[config.mk]
export PLATFORM = asap7
export DESIGN_NAME = reg_hazard_ctrl
export DESIGN_NICKNAME = d
export VERILOG_FILES = /design/src/rtl/reg_hazard_ctrl.sv
export SDC_FILE = /design/constraint.sdc
export NUM_CORES = 1
export LEC_CHECK = 0
export ABC_AREA = 1
export BUFFER_PORTS_ARGS = -buffer_cell BUFx3_ASAP7_75t_R
export CAP_MARGIN = 5
export CORE_MARGIN = 1
export CORE_UTILIZATION = 53
export CORNER = WC
export CTS_CLUSTER_DIAMETER = 20
export DETAILED_ROUTE_END_ITERATION = 10
export GPL_TIMING_DRIVEN = 0
export PLACE_DENSITY = 0.87
export SLEW_MARGIN = 20
export SYNTH_ARGS = -nofsm -noshare
export SYNTH_HDL_FRONTEND = slang
export SYNTH_SLANG_ARGS = --single-unit
[constraint.sdc]
# times in ps, capacitances in fF
create_clock -name clk -period 670 [get_ports clk]
set_clock_uncertainty 10 [all_clocks]
set_input_delay 67 -clock clk [delete_from_list [all_inputs] [get_ports clk]]
set_output_delay 67 -clock clk [all_outputs]
set_load 2 [all_outputs]
[src/rtl/reg_hazard_ctrl.sv]
// Load scoreboard and writeback-port arbiter in front of register_file.
// Stalls issue on RAW/WAW against in-flight loads and alternates the shared write port fairly.
module reg_hazard_ctrl #(
    parameter int MAX_LOADS = 4,
    parameter int CNT_W     = 3
) (
    input  logic             clk,
    input  logic             rst_n,
    input  logic             issue_valid,
    input  logic             issue_is_load,
    input  logic [3:0]       issue_dst,
    input  logic [3:0]       issue_src_a,
    input  logic [3:0]       issue_src_b,
    input  logic [3:0]       issue_src_m,
    input  logic [3:0]       issue_src_p,
    output logic             issue_stall,
    input  logic             ld_ret_valid,
    input  logic [3:0]       ld_ret_addr,
    input  logic [31:0]      ld_ret_data,
    output logic             ld_ret_ready,
    input  logic             alu_wb_valid,
    input  logic [3:0]       alu_wb_addr,
    input  logic [31:0]      alu_wb_data,
    output logic             alu_wb_ready,
    output logic [3:0]       write_addr,
    output logic [31:0]      write_data,
    output logic [15:0]      pending,
    output logic [CNT_W-1:0] outstanding,
    output logic             ret_err
);

    logic [15:0]      pending_q, pending_d;
    logic [CNT_W-1:0] outstanding_q, outstanding_d;
    logic [3:0]       write_addr_q, write_addr_d;
    logic [31:0]      write_data_q, write_data_d;
    logic             ret_err_q, ret_err_d;
    logic             alu_owed_q, alu_owed_d;
    logic             ld_issue_acc;
    logic             ld_ret_acc;
    logic             src_hazard;
    logic             dst_hazard;
    logic             cap_hazard;

    function automatic logic src_hz(input logic [15:0] pend, input logic [3:0] s);
        return (s != 4'd0) && pend[s];
    endfunction

    // Hazards look only at registered state so a same-cycle clear unstalls one cycle later.
    always_comb begin
        src_hazard  = src_hz(pending_q, issue_src_a) | src_hz(pending_q, issue_src_b) |
                      src_hz(pending_q, issue_src_m) | src_hz(pending_q, issue_src_p);
        dst_hazard  = src_hz(pending_q, issue_dst);
        cap_hazard  = issue_is_load && (outstanding_q == CNT_W'(MAX_LOADS));
        issue_stall = issue_valid & (src_hazard | dst_hazard | cap_hazard);

        ld_ret_ready = ld_ret_valid & (~alu_wb_valid | ~alu_owed_q);
        alu_wb_ready = alu_wb_valid & (~ld_ret_valid | alu_owed_q);
        alu_owed_d   = ld_ret_valid & alu_wb_valid & ~alu_owed_q;

        ld_issue_acc = issue_valid & ~issue_stall & issue_is_load;
        ld_ret_acc   = ld_ret_valid & ld_ret_ready;
    end

    always_comb begin
        pending_d     = pending_q;
        outstanding_d = outstanding_q;
        ret_err_d     = ret_err_q;
        write_addr_d  = 4'd0;
        write_data_d  = 32'd0;

        if (ld_ret_acc) begin
            write_addr_d            = ld_ret_addr;
            write_data_d            = ld_ret_data;
            pending_d[ld_ret_addr]  = 1'b0;
            if (((ld_ret_addr != 4'd0) && !pending_q[ld_ret_addr]) ||
                (outstanding_q == '0))
                ret_err_d = 1'b1;
        end else if (alu_wb_ready) begin
            write_addr_d = alu_wb_addr;
            write_data_d = alu_wb_data;
        end

        if (ld_issue_acc && (issue_dst != 4'd0))
            pending_d[issue_dst] = 1'b1;
        pending_d[0] = 1'b0;

        // Simultaneous issue and return cancel; a stray return saturates at zero.
        if (ld_issue_acc && !ld_ret_acc)
            outstanding_d = outstanding_q + CNT_W'(1);
        else if (!ld_issue_acc && ld_ret_acc && (outstanding_q != '0))
            outstanding_d = outstanding_q - CNT_W'(1);
    end

    always_ff @(posedge clk or negedge rst_n) begin
        if (!rst_n) begin
            pending_q     <= '0;
            outstanding_q <= '0;
            write_addr_q  <= '0;
            write_data_q  <= '0;
            ret_err_q     <= 1'b0;
            alu_owed_q    <= 1'b0;
        end else begin
            pending_q     <= pending_d;
            outstanding_q <= outstanding_d;
            write_addr_q  <= write_addr_d;
            write_data_q  <= write_data_d;
            ret_err_q     <= ret_err_d;
            alu_owed_q    <= alu_owed_d;
        end
    end

    assign pending     = pending_q;
    assign outstanding = outstanding_q;
    assign write_addr  = write_addr_q;
    assign write_data  = write_data_q;
    assign ret_err     = ret_err_q;

endmodule

== Word-level counts from Yosys, hierarchy flattened ==
Cells that the tools add are included.

* Add/subtract/negate cells: 2
* Multipliers: 0
* Div/mod/pow operators: 0
* $lt $le $gt $ge: 8
* Equality and inequality tests: 1
* Shift operators: 0
* Mux-type cells: 24
* Bitwise gates (word level): 22
* Reductions and logical operators: 27

{| class="wikitable"
|+ Operators by type and width
! kind !! number
|-
| 32-bit two-way mux || 2
|-
| 16-bit two-way mux || 2
|-
| 4-bit by 5-bit < comparator with 1-bit output, second input constant || 6
|-
| 1-bit binary-select mux with 4-bit select || 6
|-
| 4-bit nonzero test || 6
|-
| 16-bit AND || 1
|-
| 16-bit NOT || 1
|-
| 16-bit OR || 1
|-
| 1-bit logical AND || 13
|-
| 1-bit AND || 8
|-
| 1-bit demux with 4-bit select || 2
|-
| 4-bit by 1-bit >= comparator with 1-bit output, second input constant || 2
|-
| 1-bit two-way mux || 8
|-
| 4-bit two-way mux || 2
|-
| 1-bit OR || 7
|-
| 3-bit two-way mux || 2
|-
| 1-bit NOT || 4
|-
| 3-bit by 1-bit adder with 3-bit output, second input constant || 1
|-
| 3-bit == test, second input constant || 1
|-
| 1-bit logical NOT || 3
|-
| 3-bit logical NOT || 1
|-
| 3-bit nonzero test || 1
|-
| 3-bit by 1-bit subtractor with 3-bit output, second input constant || 1
|-
| 2-bit AND reduction || 1
|-
| 2 further kinds || 2
|}

* Register bits: 56
* Bits in latches: 0
* Bits in writable memories: 0
* Bits in read-only memories: 0
* Output and inout port bits: 59
* Word-level logic and storage cells: 90
* Memories: 0

== Longest topological paths before layout ==
Gate-level depths: netlist (run 1).

* Depth in word-level cells: 17
* Mapped depth: 14
* Gate-level depth less buffers: 13

== Worst setup path after synthesis (run 1) ==
No wires, ideal clock.

* Kind: flip-flop to flip-flop
* Start point: reg outstanding_q[1] (netlist: outstanding[1])
* End point: reg outstanding_q[0] (netlist: outstanding[0])
* Arrival: 438.8 ps
* Setup slack: 183.7 ps
* Cell stages (with the launch flop): 13
* Path buffers: 0
* Clock period less this slack: 486.3 ps
* Path through: DFFASRHQNx1 -> NAND2x2 -> INVx1 -> NAND2x1 -> OAI21x1 -> NOR2x1 -> NAND2x1 -> NOR2x1 -> NAND3x1 -> NOR3x2 -> NAND2x2 -> NAND2x2 -> XOR2x1

* Word-level cells in the longest chain between the ends: 11
* Elaborated cells between the ends (all ways): 14
* Those cells by class: eq/ne (1); mux (1); bitwise (5); reduce/logical (7)

{| class="wikitable"
|+ Ends and longest elaborated chain
! item !! line !! text
|-
| start, declared || 33 || <nowiki>logic [CNT_W-1:0] outstanding_q, outstanding_d;</nowiki>
|-
| start signal, assigned || 104 || <nowiki>outstanding_q <= outstanding_d;</nowiki>
|-
| 3-bit == test || 53 || <nowiki>cap_hazard = issue_is_load && (outstanding_q == CNT_W'(MAX_LOADS));</nowiki>
|-
| 1-bit logical AND || 53 ||
|-
| 1-bit OR || 54 || <nowiki>issue_stall = issue_valid & (src_hazard | dst_hazard | cap_hazard);</nowiki>
|-
| 1-bit AND || 54 ||
|-
| 1-bit NOT || 60 || <nowiki>ld_issue_acc = issue_valid & ~issue_stall & issue_is_load;</nowiki>
|-
| 1-bit AND (2 in a row) || 60 ||
|-
| 1-bit logical NOT || 90 || <nowiki>else if (!ld_issue_acc && ld_ret_acc && (outstanding_q != '0))</nowiki>
|-
| 1-bit logical AND (2 in a row) || 90 ||
|-
| 2-bit nonzero test (no source line) || n/a ||
|}

Several ways; a longest one is shown, not always the timed one.
A chain may end at the register's enable or synchronous reset.

== Worst setup path after layout (run 1) ==
* Start point: reg pending_q[9] (netlist: pending[9])
* End point: out issue_stall

* Word-level cells in the longest chain between the ends: 9
* Elaborated cells between the ends (all ways): 21
* Those cells by class: mux (10); bitwise (6); reduce/logical (5)

{| class="wikitable"
|+ Ends and longest elaborated chain
! item !! line !! text
|-
| start, declared || 32 || <nowiki>logic [15:0] pending_q, pending_d;</nowiki>
|-
| start signal, assigned || 103 || <nowiki>pending_q <= pending_d;</nowiki>
|-
| 1-bit binary-select mux with 4-bit select || 45 || <nowiki>return (s != 4'd0) && pend[s];</nowiki>
|-
| 1-bit two-way mux (implied by the code) || 45 ||
|-
| 1-bit logical AND || 45 ||
|-
| 1-bit OR (2 in a row) || 50 || <nowiki>src_hazard = src_hz(pending_q, issue_src_a) | src_hz(pending_q, issue_src_b) |</nowiki>
|-
| 1-bit OR || 51 || <nowiki>src_hz(pending_q, issue_src_m) | src_hz(pending_q, issue_src_p);</nowiki>
|-
| 1-bit OR * (2 in a row) || 54 ||
|-
| 1-bit AND * || 54 ||
|-
| end, declared || 16 || <nowiki>output logic issue_stall,</nowiki>
|}

Mark *: on every way between the ends. The rest lies on a longest branch, timed or not. The select of a mux whose other input is x is not followed.

==> summary.txt, run 1 <==
Run status
  • Outcome: completed

Synth
  • Cell count after synthesis: 516
  • Avg Inst Size Synth: between 0.1 and 0.15 sq um
  • Synth Register Bits: 56
  • Sequential-to-total area share from yosys stat: between 30% and 40%
  • Ys async rst share: 100.0%
  • Synth Flop Type: DFFASRHQNx1
  • Post-Syn Area: roughly 64 sq um
  • Distinct cells, synth: 33
  • Synth warnings: 1

CTS
  • TritonCTS clock tree: built
  • H-tree depth: 2
  • Post-CTS Setup Bufs: 0
  • Clk sinks: between 50 and 60
  • CTS Buf Count: 5
  • Clk buf depth: 2
  • Clk slew on worst S/H paths: 47 ps
  • Post-CTS sizing: 0
  • Worst-skew pair later-pin latency: roughly 87 ps
  • Cts hold-fix bufs: 1
  • Clock root buffer: BUFx4

Floorplan
  • Starting density of the core: between 50% and 60%
  • Die Height: approximately 13 um
  • Std-Cell Rows: 40
  • Core ar.: about 120 sq um
  • DIE AREA: approximately 170 sq um
  • Die W: roughly 13 um
  • Top-Level Pins: approximately 160

Power
  • Worst IR Drop VDD: around 1.7 mV
  • Tot Pwr: 0.2601 mW
  • Clk pwr share: roughly 15%
  • Net switching power: 0.1103 mW
  • Internal: between 0.1 and 0.15 mW
  • Gate power share: around 54%
  • Net Sw Frac: between 40% and 50%
  • Leakage: 838.3 nW
  • Power density over cell area: 3144 mW/mm^2
  • Flop pwr share: around a third

Cells and area
  • Finished Cell Area: between 80 and 90 sq um
  • Fin cells: between 800 and 900
  • Nets: 829
  • Commonest cells after routing, fill and taps aside: BUFx3 (159), INVx1 (78), BUFx2 (56), DFFASRHQNx1 (56), TIEHIx1 (56)
  • Diodes inserted: 0
  • Area grow syn2layout: 30.11%
  • Final core occ: a little over two thirds
  • Area of the multi-input gates: 31.87 sq um
  • Share of post-route cells with drive strength above 1: a little under two fifths
  • Fillcell total: about 570
  • Reg area: around 21 sq um
  • Most common cell after layout, fill and taps aside: BUFx3

Critical path
  • Data required time of the critical path: approximately 600 ps
  • Critical path peak fanout: 5
  • Crit path launch type: register
  • Crit Path Class: register to output pin
  • CP Capture Type: output pin
  • Critical path arrival: approximately 540 ps

Timing
  • Hold WS: 6.326 ps
  • RSZ-0062 raised after global routing: false
  • Max Fclk: between 1500 and 2000 MHz
  • Rel. slew slack: 52.21%
  • Final Hold Violating Endpoints: 0
  • Worst Tran Pin Value: between 150 and 200 ps
  • Final min period: slightly above 600 ps
  • Pins over their slew limit: 0
  • Setup violators final: 0
  • Setup ws final: between 50 and 60 ps
  • Setup TNS: 0 ps
  • Period utilization: between 90% and 100%

Global routing
  • Total track usage: approximately an eighth
  • Largest net degree at the start of global routing: 57
  • GR Overflow Total: 0
  • Number of global-route vias before repair: 5,396
  • First-pass GRT wire length: approximately 2500 um

Routing
  • M4 WL: 195 um
  • Routed length on M2: about 470 um
  • DRC: 0
  • Post-route ant nets: 0
  • Initial drt markers: approximately 140
  • Vias per cell: 6.744
  • DR WL/cell: 2.001 um
  • DR vias: 5,476
  • Total wire length: ~1600 um
  • DR WL M3: between 800 and 900 um
  • Total iterations of the first detailed-routing run: 4

Hold path
  • Hold Path Class: input port to async pin

Flow run
  • Max_cap viols: 0

Placement
  • Post-DP HPWL: 1325 um
  • Final GP Congestion: between 0.5 and 0.6
  • Port bufs: ~150
  • Placed cell count: between 700 and 800
  • Pre-CTS setup slack: 143.1 ps
  • DP Area: between 80 and 90 sq um
==> cells by family after synthesis <==
family          after synthesis  synth area share, %
buf+inv                     164                16.35
other cells                   2               0.1376
flops                        56                33.39
simple gates                125                19.24
compound gates              168                30.61
xor+xnor                      1               0.2752
==> critical path, stage by stage (launching register included) <==
cell	delay (ps)
DFFASRHQNx1	141
INVx2	41
NAND2x1	23
AOI21x1	29
INVx1	21
AOI21x1	21
NOR2x1	22
NAND3x1	36
NOR2x1	25
NAND2x1	27
AND2x2	35
BUFx3	27
==> power by group through the flow <==
stage	registers (mW)	logic (mW)	clock network [mW]
global route	0.0827	0.146	0.0404
CTS	0.0821	0.138	0.0380
finish	0.0820	0.140	0.0384
floorplan	0.0830	0.0972	0
detailed placement	0.0840	0.138	0
global placement	0.0837	0.136	0
==> synthesized netlist by cell type, types with 10 or more instances <==
cell type / count / area, sq um
INVx2: 12 / 0.6998
AOI21x1: 39 / 4.549
DFFASRHQNx1: 56 / 21.23
NOR2x1: 49 / 4.287
AO32x1: 38 / 4.432
AO21x1: 20 / 1.750
INVx1: 78 / 3.412
BUFx3: 11 / 0.9623
NAND2x1: 42 / 3.674
AOI22x1: 10 / 1.458
OAI21x1: 45 / 5.249
BUFx2: 52 / 3.791
==> registers in the layout, indices dropped and copies added (netlist names) <==
name / cells
alu_owed_q: 1
outstanding: 3
write_addr: 4
write_data: 32
ret_err: 1
pending: 15
==> worst paths after layout <==
path	startpoint	end	slack [ps]	cells after the start
max	pending[9]$_DFF_PN0_	issue_stall	58	11
min reg2reg	ret_err$_DFFE_PN0P_	ret_err$_DFFE_PN0P_	89	2
min	rst_n	write_data[16]$_DFF_PN0_	6	3
max reg2reg	pending[9]$_DFF_PN0_	outstanding[1]$_DFFE_PN0P_	136	12
max in group asynchronous	rst_n	write_addr[1]$_DFF_PN0_	565	3
min in group clk	issue_dst[1]	pending[7]$_DFF_PN0_	14	3
==> layout make-up <==
type / count / area share [%]
Clock inverter: 2 / 0.2291
Sequential cell: 56 / 25.66
Timing Repair Buffer: 153 / 16.48
Multi-Input combinational cell: 294 / 38.53
Clock buffer: 6 / 0.7050
Inverter: 95 / 5.481
Tap cell: 80 / 2.820
Tie cell: 57 / 3.014
Buffer: 69 / 7.085
==> layer usage <==
layer / part of all wire, % / GRT usage (%)
M6: 0 / 0
M4: 12 / 2.943
M2: 29 / 23.95
M7: 0 / 0
M3: 50 / 24.65
M5: 9.5 / 5.536
No activity file was read; power rests on OpenSTA's default activity.
==> inputs of run 2 (changes only) <==
--- a/config.mk
+++ b/config.mk
@@ -14,7 +14,7 @@
 export CTS_CLUSTER_DIAMETER = 20
 export DETAILED_ROUTE_END_ITERATION = 10
 export GPL_TIMING_DRIVEN = 0
-export PLACE_DENSITY = 0.87
+export PLACE_DENSITY = 0.83
 export SLEW_MARGIN = 20
 export SYNTH_ARGS = -nofsm -noshare
 export SYNTH_HDL_FRONTEND = slang
==> run 2 against run 1 <==
Net effect:
- core utilization grew 0.087 points
- clock-buffer cell count rose by 1
- power increased by 0.58%
- cell count did not move
- die area unchanged
- global-route usage shrank 0.20 points
- sequential share of layout area barely moved
- sequential cell count stayed put
- clock power grew 5%
- first-iteration DRC count decreased by 21%
- cell area is 0.12% higher
- critical endpoint unchanged
==> summary.txt, run 2 (synthesis gave the netlist of run 1 again) <==
Critical path
  • Worst reg2reg path depth: 12 (unchanged)
  • Worst r2r src: outstanding[1]$_DFFE_PN0P_ (was pending[9]$_DFF_PN0_)
  • CP max stage delay: 138 ps (was 141 ps)
  • Worst path cell trace: INVx2 -> NAND2x1 -> AOI21x1 -> INVx1 -> AOI21x1 -> NOR2x1 -> NAND3x1 -> NOR2x1 -> NAND2x1 -> AND2x2 -> BUFx3 (unchanged)
  • Critical path arrival: 527 ps (was 535 ps)
  • RR Endpoint: outstanding[0]$_DFFE_PN0P_ (was outstanding[1]$_DFFE_PN0P_)
  • Slowest-stage cell, CP: DFFASRHQNx1 (unchanged)
  • Data required time of the critical path: 593 ps (about the same)
  • CP Capture Type: output pin (unchanged)
  • Worst setup path endpoint: issue_stall (unchanged)
  • R2R Setup Slk: 143 ps (was 136 ps)
  • Critical path peak fanout: 5 (unchanged)
  • Crit path launch type: register (unchanged)
  • Crit Path Class: register to output pin (unchanged)
  • Worst setup path startpoint: pending[9]$_DFF_PN0_ (unchanged)

Global routing
  • Total track usage: 11.47% (was 11.66%)
  • First-pass GRT wire length: 2482 um (was 2512 um)
  • Largest net degree at the start of global routing: 57 (unchanged)
  • Number of global-route vias before repair: 5,311 (was 5,396)
  • GR Overflow Total: 0 (unchanged)

Timing
  • RSZ-0062 raised after global routing: false (unchanged)
  • Period utilization: 90.15% (was 91.39%)
  • Max Fclk: 1656 MHz (was 1633 MHz)
  • Worst Tran Pin Value: 102.7 ps (was 152.9 ps)
  • Setup ws final: 65.99 ps (was 57.70 ps)
  • Final Hold Violating Endpoints: 0 (unchanged)
  • Pins over their slew limit: 0 (unchanged)
  • Setup TNS: 0 ps (unchanged)
  • Setup violators final: 0 (unchanged)
  • Rel. slew slack: 67.90% (was 52.21%)
  • Final min period: 604.0 ps (was 612.3 ps)

Flow run
  • Max_cap viols: 0 (unchanged)

Routing
  • Post-route ant nets: 0 (unchanged)
  • Initial drt markers: 107 (was 136)
  • Vias per cell: 6.651 (was 6.744)
  • DR vias: 5,401 (was 5,476)
  • Total wire length: 1593 um (was 1625 um)
  • DRC: 0 (unchanged)
  • Total iterations of the first detailed-routing run: 5 (was 4)
  • DR WL/cell: 1.962 um (was 2.001 um)

Placement
  • Port bufs: 148 (unchanged)
  • Final GP Congestion: 0.6015 (was 0.5942)
  • Pre-CTS setup slack: 143.7 ps (was 143.1 ps)
  • Post-DP HPWL: 1286 um (was 1325 um)

Cells and area
  • Share of post-route cells with drive strength above 1: 37.16% (unchanged)
  • Nets: 829 (unchanged)
  • Most common cell after layout, fill and taps aside: BUFx3 (unchanged)
  • Max reg flops: 32 (unchanged)
  • Area grow syn2layout: 30.27% (was 30.11%)
  • Diodes inserted: 0 (unchanged)
  • Commonest cells after routing, fill and taps aside: BUFx3 (159), INVx1 (78), BUFx2 (56), DFFASRHQNx1 (56), TIEHIx1 (56) (unchanged)

Floorplan
  • Top-Level Pins: 157 (unchanged)
  • Std-Cell Rows: 40 (unchanged)
  • Die W: 12.95 um (unchanged)
  • Starting density of the core: 53.97% (unchanged)
  • DIE AREA: 167.8 sq um (unchanged)
  • Die Height: 12.95 um (unchanged)
  • Core ar.: 117.8 sq um (unchanged)

Power
  • Clk pwr share: 15.3% (was 14.7%)
  • Internal: 0.1521 mW (was 0.1489 mW)
  • Flop pwr share: 31.3% (was 31.5%)
  • Worst IR Drop VDD: 1.842 mV (was 1.697 mV)
  • Gate power share: 53.3% (was 53.7%)
  • Net switching power: 0.1087 mW (was 0.1103 mW)
  • Leakage: 840.6 nW (was 838.3 nW)
  • Net Sw Frac: 41.55% (was 42.41%)
  • Power density over cell area: 3158 mW/mm^2 (was 3144 mW/mm^2)

Hold path
  • Hold Path Class: input port to async pin (unchanged)

CTS
  • H-tree depth: 2 (unchanged)
  • Clk sinks: 56 (unchanged)
  • Cts hold-fix bufs: 1 (unchanged)
  • Worst-skew pair later-pin latency: 85 ps (was 87 ps)
  • Post-CTS Setup Bufs: 0 (unchanged)
  • Clk buf depth: 2 (unchanged)
  • Clk slew on worst S/H paths: 45 ps (was 47 ps)
  • Post-CTS sizing: 0 (unchanged)
  • Clock root buffer: BUFx4 (unchanged)
  • TritonCTS clock tree: built (unchanged)
  • CTS Buf Count: 5 (unchanged)

Run status
  • Outcome: completed (unchanged)
run 2: cell types whose count changed in the layout (fill, tap and decap cells not counted):
cell / before / now
BUFx10: 1 / 0
INVx5: 2 / 1
BUFx8: 0 / 1
BUFx12: 0 / 1
run 2: worst min-delay path by stage:
| stage | slack [ps] | cells past startpoint | from | to |
|---|---|---|---|---|
| after floorplan | 29 | 0 | rst_n | alu_owed_q$_DFF_PN0_ |
| after global placement | 85 | 2 | ld_ret_valid | alu_owed_q$_DFF_PN0_ |
| after detailed placement | 85 | 1 | alu_owed_q$_DFF_PN0_ | alu_owed_q$_DFF_PN0_ |
| after CTS | 14 | 3 | ld_ret_valid | alu_owed_q$_DFF_PN0_ |
| after global routing | 12 | 3 | rst_n | write_data[26]$_DFF_PN0_ |
| final | 15 | 3 | rst_n | write_addr[3]$_DFF_PN0_ |
run 2: critical path: cells and delay by family (launching register included):
| family | cells | cell delay (ps) |
|---|---|---|
| flip-flops | 1 | 138 |
| AO/OA/AOI/OAI | 2 | 46 |
| AND/OR/NAND/NOR | 6 | 166 |
| buffers and inverters | 3 | 89 |
run 2: area by class of cell:
class	instances	area (sq um)
multi-input combinational	294	31.87
tap	80	2.333
clock inverter	1	0.08748
inverter	95	4.534
buffer	69	5.861
sequential	56	21.23
fill	621	34.98
tie	57	2.493
clock buffer	7	0.7582
timing repair buffer	153	13.66
run 2: power by group through the flow:
stage | Clock (mW) | Combinational [mW] | Sequential (mW)
6_report | 0.0402 | 0.140 | 0.0819
3_3_place_gp | 0 | 0.136 | 0.0836
3_5_place_dp | 0 | 0.138 | 0.0839
5_1_grt | 0.0422 | 0.146 | 0.0827
4_1_cts | 0.0403 | 0.138 | 0.0820
2_1_floorplan | 0 | 0.0972 | 0.0830
run 2: per-stage QoR:
step	util [%]	std cells	instance area [sq um]	total power, mW	hold WS, ps
after global routing	70.31	812	82.83	0.2709	11.97
after detailed placement	68.99	799	81.27	0.2217	84.87
final	70.31	812	82.83	0.2616	14.85
after global placement	68.99	799	81.27	0.2196	84.67
after floorplan	-	571	65.99	0.1802	28.75
after CTS	69.76	808	82.19	0.2606	14.06
run 2: metal layers:
layer | global-route usage (%) | vias up | routed length (um)
M1 | - | 2035 | -
M2 | 25.25 | 2784 | 515
M3 | 23.05 | 456 | 754
M4 | 3.063 | 126 | 185
M5 | 4.968 | 0 | 138
M6 | 0 | 0 | 0
M7 | 0 | - | 0
==> inputs of run 3 (changes only) <==
--- a/config.mk
+++ b/config.mk
@@ -14,7 +14,7 @@
 export CTS_CLUSTER_DIAMETER = 20
 export DETAILED_ROUTE_END_ITERATION = 10
 export GPL_TIMING_DRIVEN = 0
-export PLACE_DENSITY = 0.83
+export PLACE_DENSITY_LB_ADDON = 0.3
 export SLEW_MARGIN = 20
 export SYNTH_ARGS = -nofsm -noshare
 export SYNTH_HDL_FRONTEND = slang
==> run 3 against run 2 <==
Net effect:
- routed wire length fell by 0.19%
- sequential share of layout area decreased by 0.054 points
- clock power increased by 1%
- via count down 0.15%
- combinational power about the same
- register-to-register slack worse by 11 ps
- power is 0.20% higher
- sequential cell count did not move
- critical endpoint unchanged
- highest routed layer unchanged
==> summary.txt, run 3 (synthesis gave the netlist of run 1 again) <==
Run status
  • Outcome: completed (unchanged)

Cells and area
  • Final core occ: 70.46% (was 70.31%)
  • Nets: 829 (unchanged)
  • Share of post-route cells with drive strength above 1: 37.16% (unchanged)
  • Area grow syn2layout: 30.54% (was 30.27%)
  • Max reg flops: 32 (unchanged)
  • Commonest cells after routing, fill and taps aside: BUFx3 (159), INVx1 (78), DFFASRHQNx1 (56), TIEHIx1 (56), BUFx2 (55) (was BUFx3 (159), INVx1 (78), BUFx2 (56), DFFASRHQNx1 (56), TIEHIx1 (56))
  • Diodes inserted: 0 (unchanged)
  • Most common cell after layout, fill and taps aside: BUFx3 (unchanged)

Critical path
  • Worst path cell trace: INVx2 -> NAND2x1 -> AOI21x1 -> INVx1 -> AOI21x1 -> NOR2x1 -> NAND3x1 -> NOR2x1 -> NAND2x1 -> AND2x2 -> BUFx3 (unchanged)
  • Family with the most delay on the worst path: simple AND/OR/NAND/NOR gates (unchanged)
  • Crit Path Class: register to output pin (unchanged)
  • Critical path peak fanout: 5 (unchanged)
  • Crit path launch type: register (unchanged)
  • Data required time of the critical path: 593 ps (about the same)
  • CP Capture Type: output pin (unchanged)
  • Critical path buffers and inverters: 3 (unchanged)
  • CP max stage delay: 138 ps (about the same)
  • Slowest-stage cell, CP: DFFASRHQNx1 (unchanged)
  • Critical path arrival: 541 ps (was 527 ps)

Flow run
  • Max_cap viols: 0 (unchanged)

Placement
  • Post-DP HPWL: 1292 um (was 1286 um)
  • Pre-CTS setup slack: 137.4 ps (was 143.7 ps)
  • Port bufs: 148 (unchanged)
  • Final GP Congestion: 0.5799 (was 0.6015)

CTS
  • Worst-skew pair later-pin latency: 90 ps (was 85 ps)
  • Clk slew on worst S/H paths: 51 ps (was 45 ps)
  • Clock root buffer: BUFx4 (unchanged)
  • CTS Buf Count: 5 (unchanged)
  • TritonCTS clock tree: built (unchanged)
  • Clk sinks: 56 (unchanged)
  • H-tree depth: 2 (unchanged)
  • Clk buf depth: 2 (unchanged)

Power
  • Worst IR Drop VDD: 1.953 mV (was 1.842 mV)
  • Leakage: 839.7 nW (was 840.6 nW)
  • Power density over cell area: 3158 mW/mm^2 (about the same)

Timing
  • Pins over their slew limit: 0 (unchanged)
  • Rel. slew slack: 62.83% (was 67.90%)
  • Setup TNS: 0 ps (unchanged)
  • Worst Tran Pin Value: 118.9 ps (was 102.7 ps)
  • RSZ-0062 raised after global routing: false (unchanged)
  • Max Fclk: 1617 MHz (was 1656 MHz)
  • Setup ws final: 51.70 ps (was 65.99 ps)
  • Period utilization: 92.28% (was 90.15%)
  • Final min period: 618.3 ps (was 604.0 ps)
  • Final Hold Violating Endpoints: 0 (unchanged)
  • Setup violators final: 0 (unchanged)

Floorplan
  • Core ar.: 117.8 sq um (unchanged)
  • Top-Level Pins: 157 (unchanged)
  • Die Height: 12.95 um (unchanged)
  • Std-Cell Rows: 40 (unchanged)
  • Die W: 12.95 um (unchanged)
  • DIE AREA: 167.8 sq um (unchanged)
  • Starting density of the core: 53.97% (unchanged)

Hold path
  • Hold Path Class: input port to async pin (unchanged)

Routing
  • DR WL/cell: 1.958 um (was 1.962 um)
  • Total iterations of the first detailed-routing run: 4 (was 5)
  • Post-route ant nets: 0 (unchanged)
  • Initial drt markers: 115 (was 107)
  • Vias per cell: 6.642 (was 6.651)
  • DR vias: 5,393 (was 5,401)
  • Total wire length: 1590 um (was 1593 um)
  • DRC: 0 (unchanged)

Global routing
  • GR Overflow Total: 0 (unchanged)
  • Largest net degree at the start of global routing: 57 (unchanged)
  • Total track usage: 11.59% (was 11.47%)
  • First-pass GRT wire length: 2505 um (was 2482 um)
  • Number of global-route vias before repair: 5,260 (was 5,311)
## run 3: changes by cell type in the layout (fill, tap and decap cells not counted)
cell / before / now
BUFx2: 56 / 55
BUFx10: 0 / 1
INVx5: 1 / 2
BUFx12: 1 / 0
CKINVDCx6p67: 0 / 1
BUFx8: 1 / 0
## run 3: final cells by class
| cell class | instances | area (sq um) |
|---|---|---|
| Clock inverter | 3 | 0.5395 |
| Sequential cell | 56 | 21.23 |
| Fill cell | 626 | 34.80 |
| Clock buffer | 5 | 0.5103 |
| Multi-Input combinational cell | 294 | 31.87 |
| Timing Repair Buffer | 153 | 13.63 |
| Tap cell | 80 | 2.333 |
| Inverter | 95 | 4.534 |
| Buffer | 69 | 5.861 |
| Tie cell | 57 | 2.493 |
## run 3: per-stage QoR
stage	hold slack [ps]	power [mW]	std cells	area [sq um]
6_report	3.669	0.2621	812	83.00
5_1_grt	2.588	0.2720	812	83.00
4_1_cts	9.525	0.2612	808	82.39
3_5_place_dp	85.51	0.2218	799	81.27
3_3_place_gp	85.50	0.2197	799	81.27
2_1_floorplan	28.75	0.1802	571	65.99
## run 3: per-layer routing
| metal | part of all wire [%] | up-vias | routed length, um | global-route usage, % |
|---|---|---|---|---|
| M6 | 0 | 0 | 0 | 0 |
| M3 | 48 | 430 | 764 | 23.23 |
| M4 | 12 | 119 | 194 | 3.709 |
| M1 | - | 2035 | - | - |
| M5 | 7.3 | 0 | 116 | 4.202 |
| M2 | 32 | 2809 | 514 | 25.82 |
| M7 | 0 | - | 0 | 0 |
## run 3: path summary, 6_finish.rpt
check,from,end,slack (ps),cells past startpoint
setup / recovery,pending[9]$_DFF_PN0_,issue_stall,52,11
hold / removal,rst_n,write_data[1]$_DFF_PN0_,4,3
setup reg to reg,pending[9]$_DFF_PN0_,outstanding[1]$_DFFE_PN0P_,132,12
hold reg to reg,alu_owed_q$_DFF_PN0_,alu_owed_q$_DFF_PN0_,85,1
max in group asynchronous,rst_n,write_data[20]$_DFF_PN0_,579,3
min in group clk,ld_ret_data[4],write_data[4]$_DFF_PN0_,10,3
## run 3: repair_timing
| item | CTS | global route |
|---|---|---|
| hold endpoints to repair | 1 | 18 |
| resized for setup | 0 | 0 |
| setup buffers | 0 | 0 |
| hold buffers | 1 | 2 |
## run 3: power breakdown
group	internal (mW)	switching [mW]	total [mW]
Combinational	0.0612	0.0776	0.139
Clock	0.0133	0.0273	0.0407
Sequential	0.0745	0.00736	0.0820
## run 3: worst min-delay path, delay by kind of cell
kind | cells | cell delay [ps]
buffers and inverters | 3 | 81
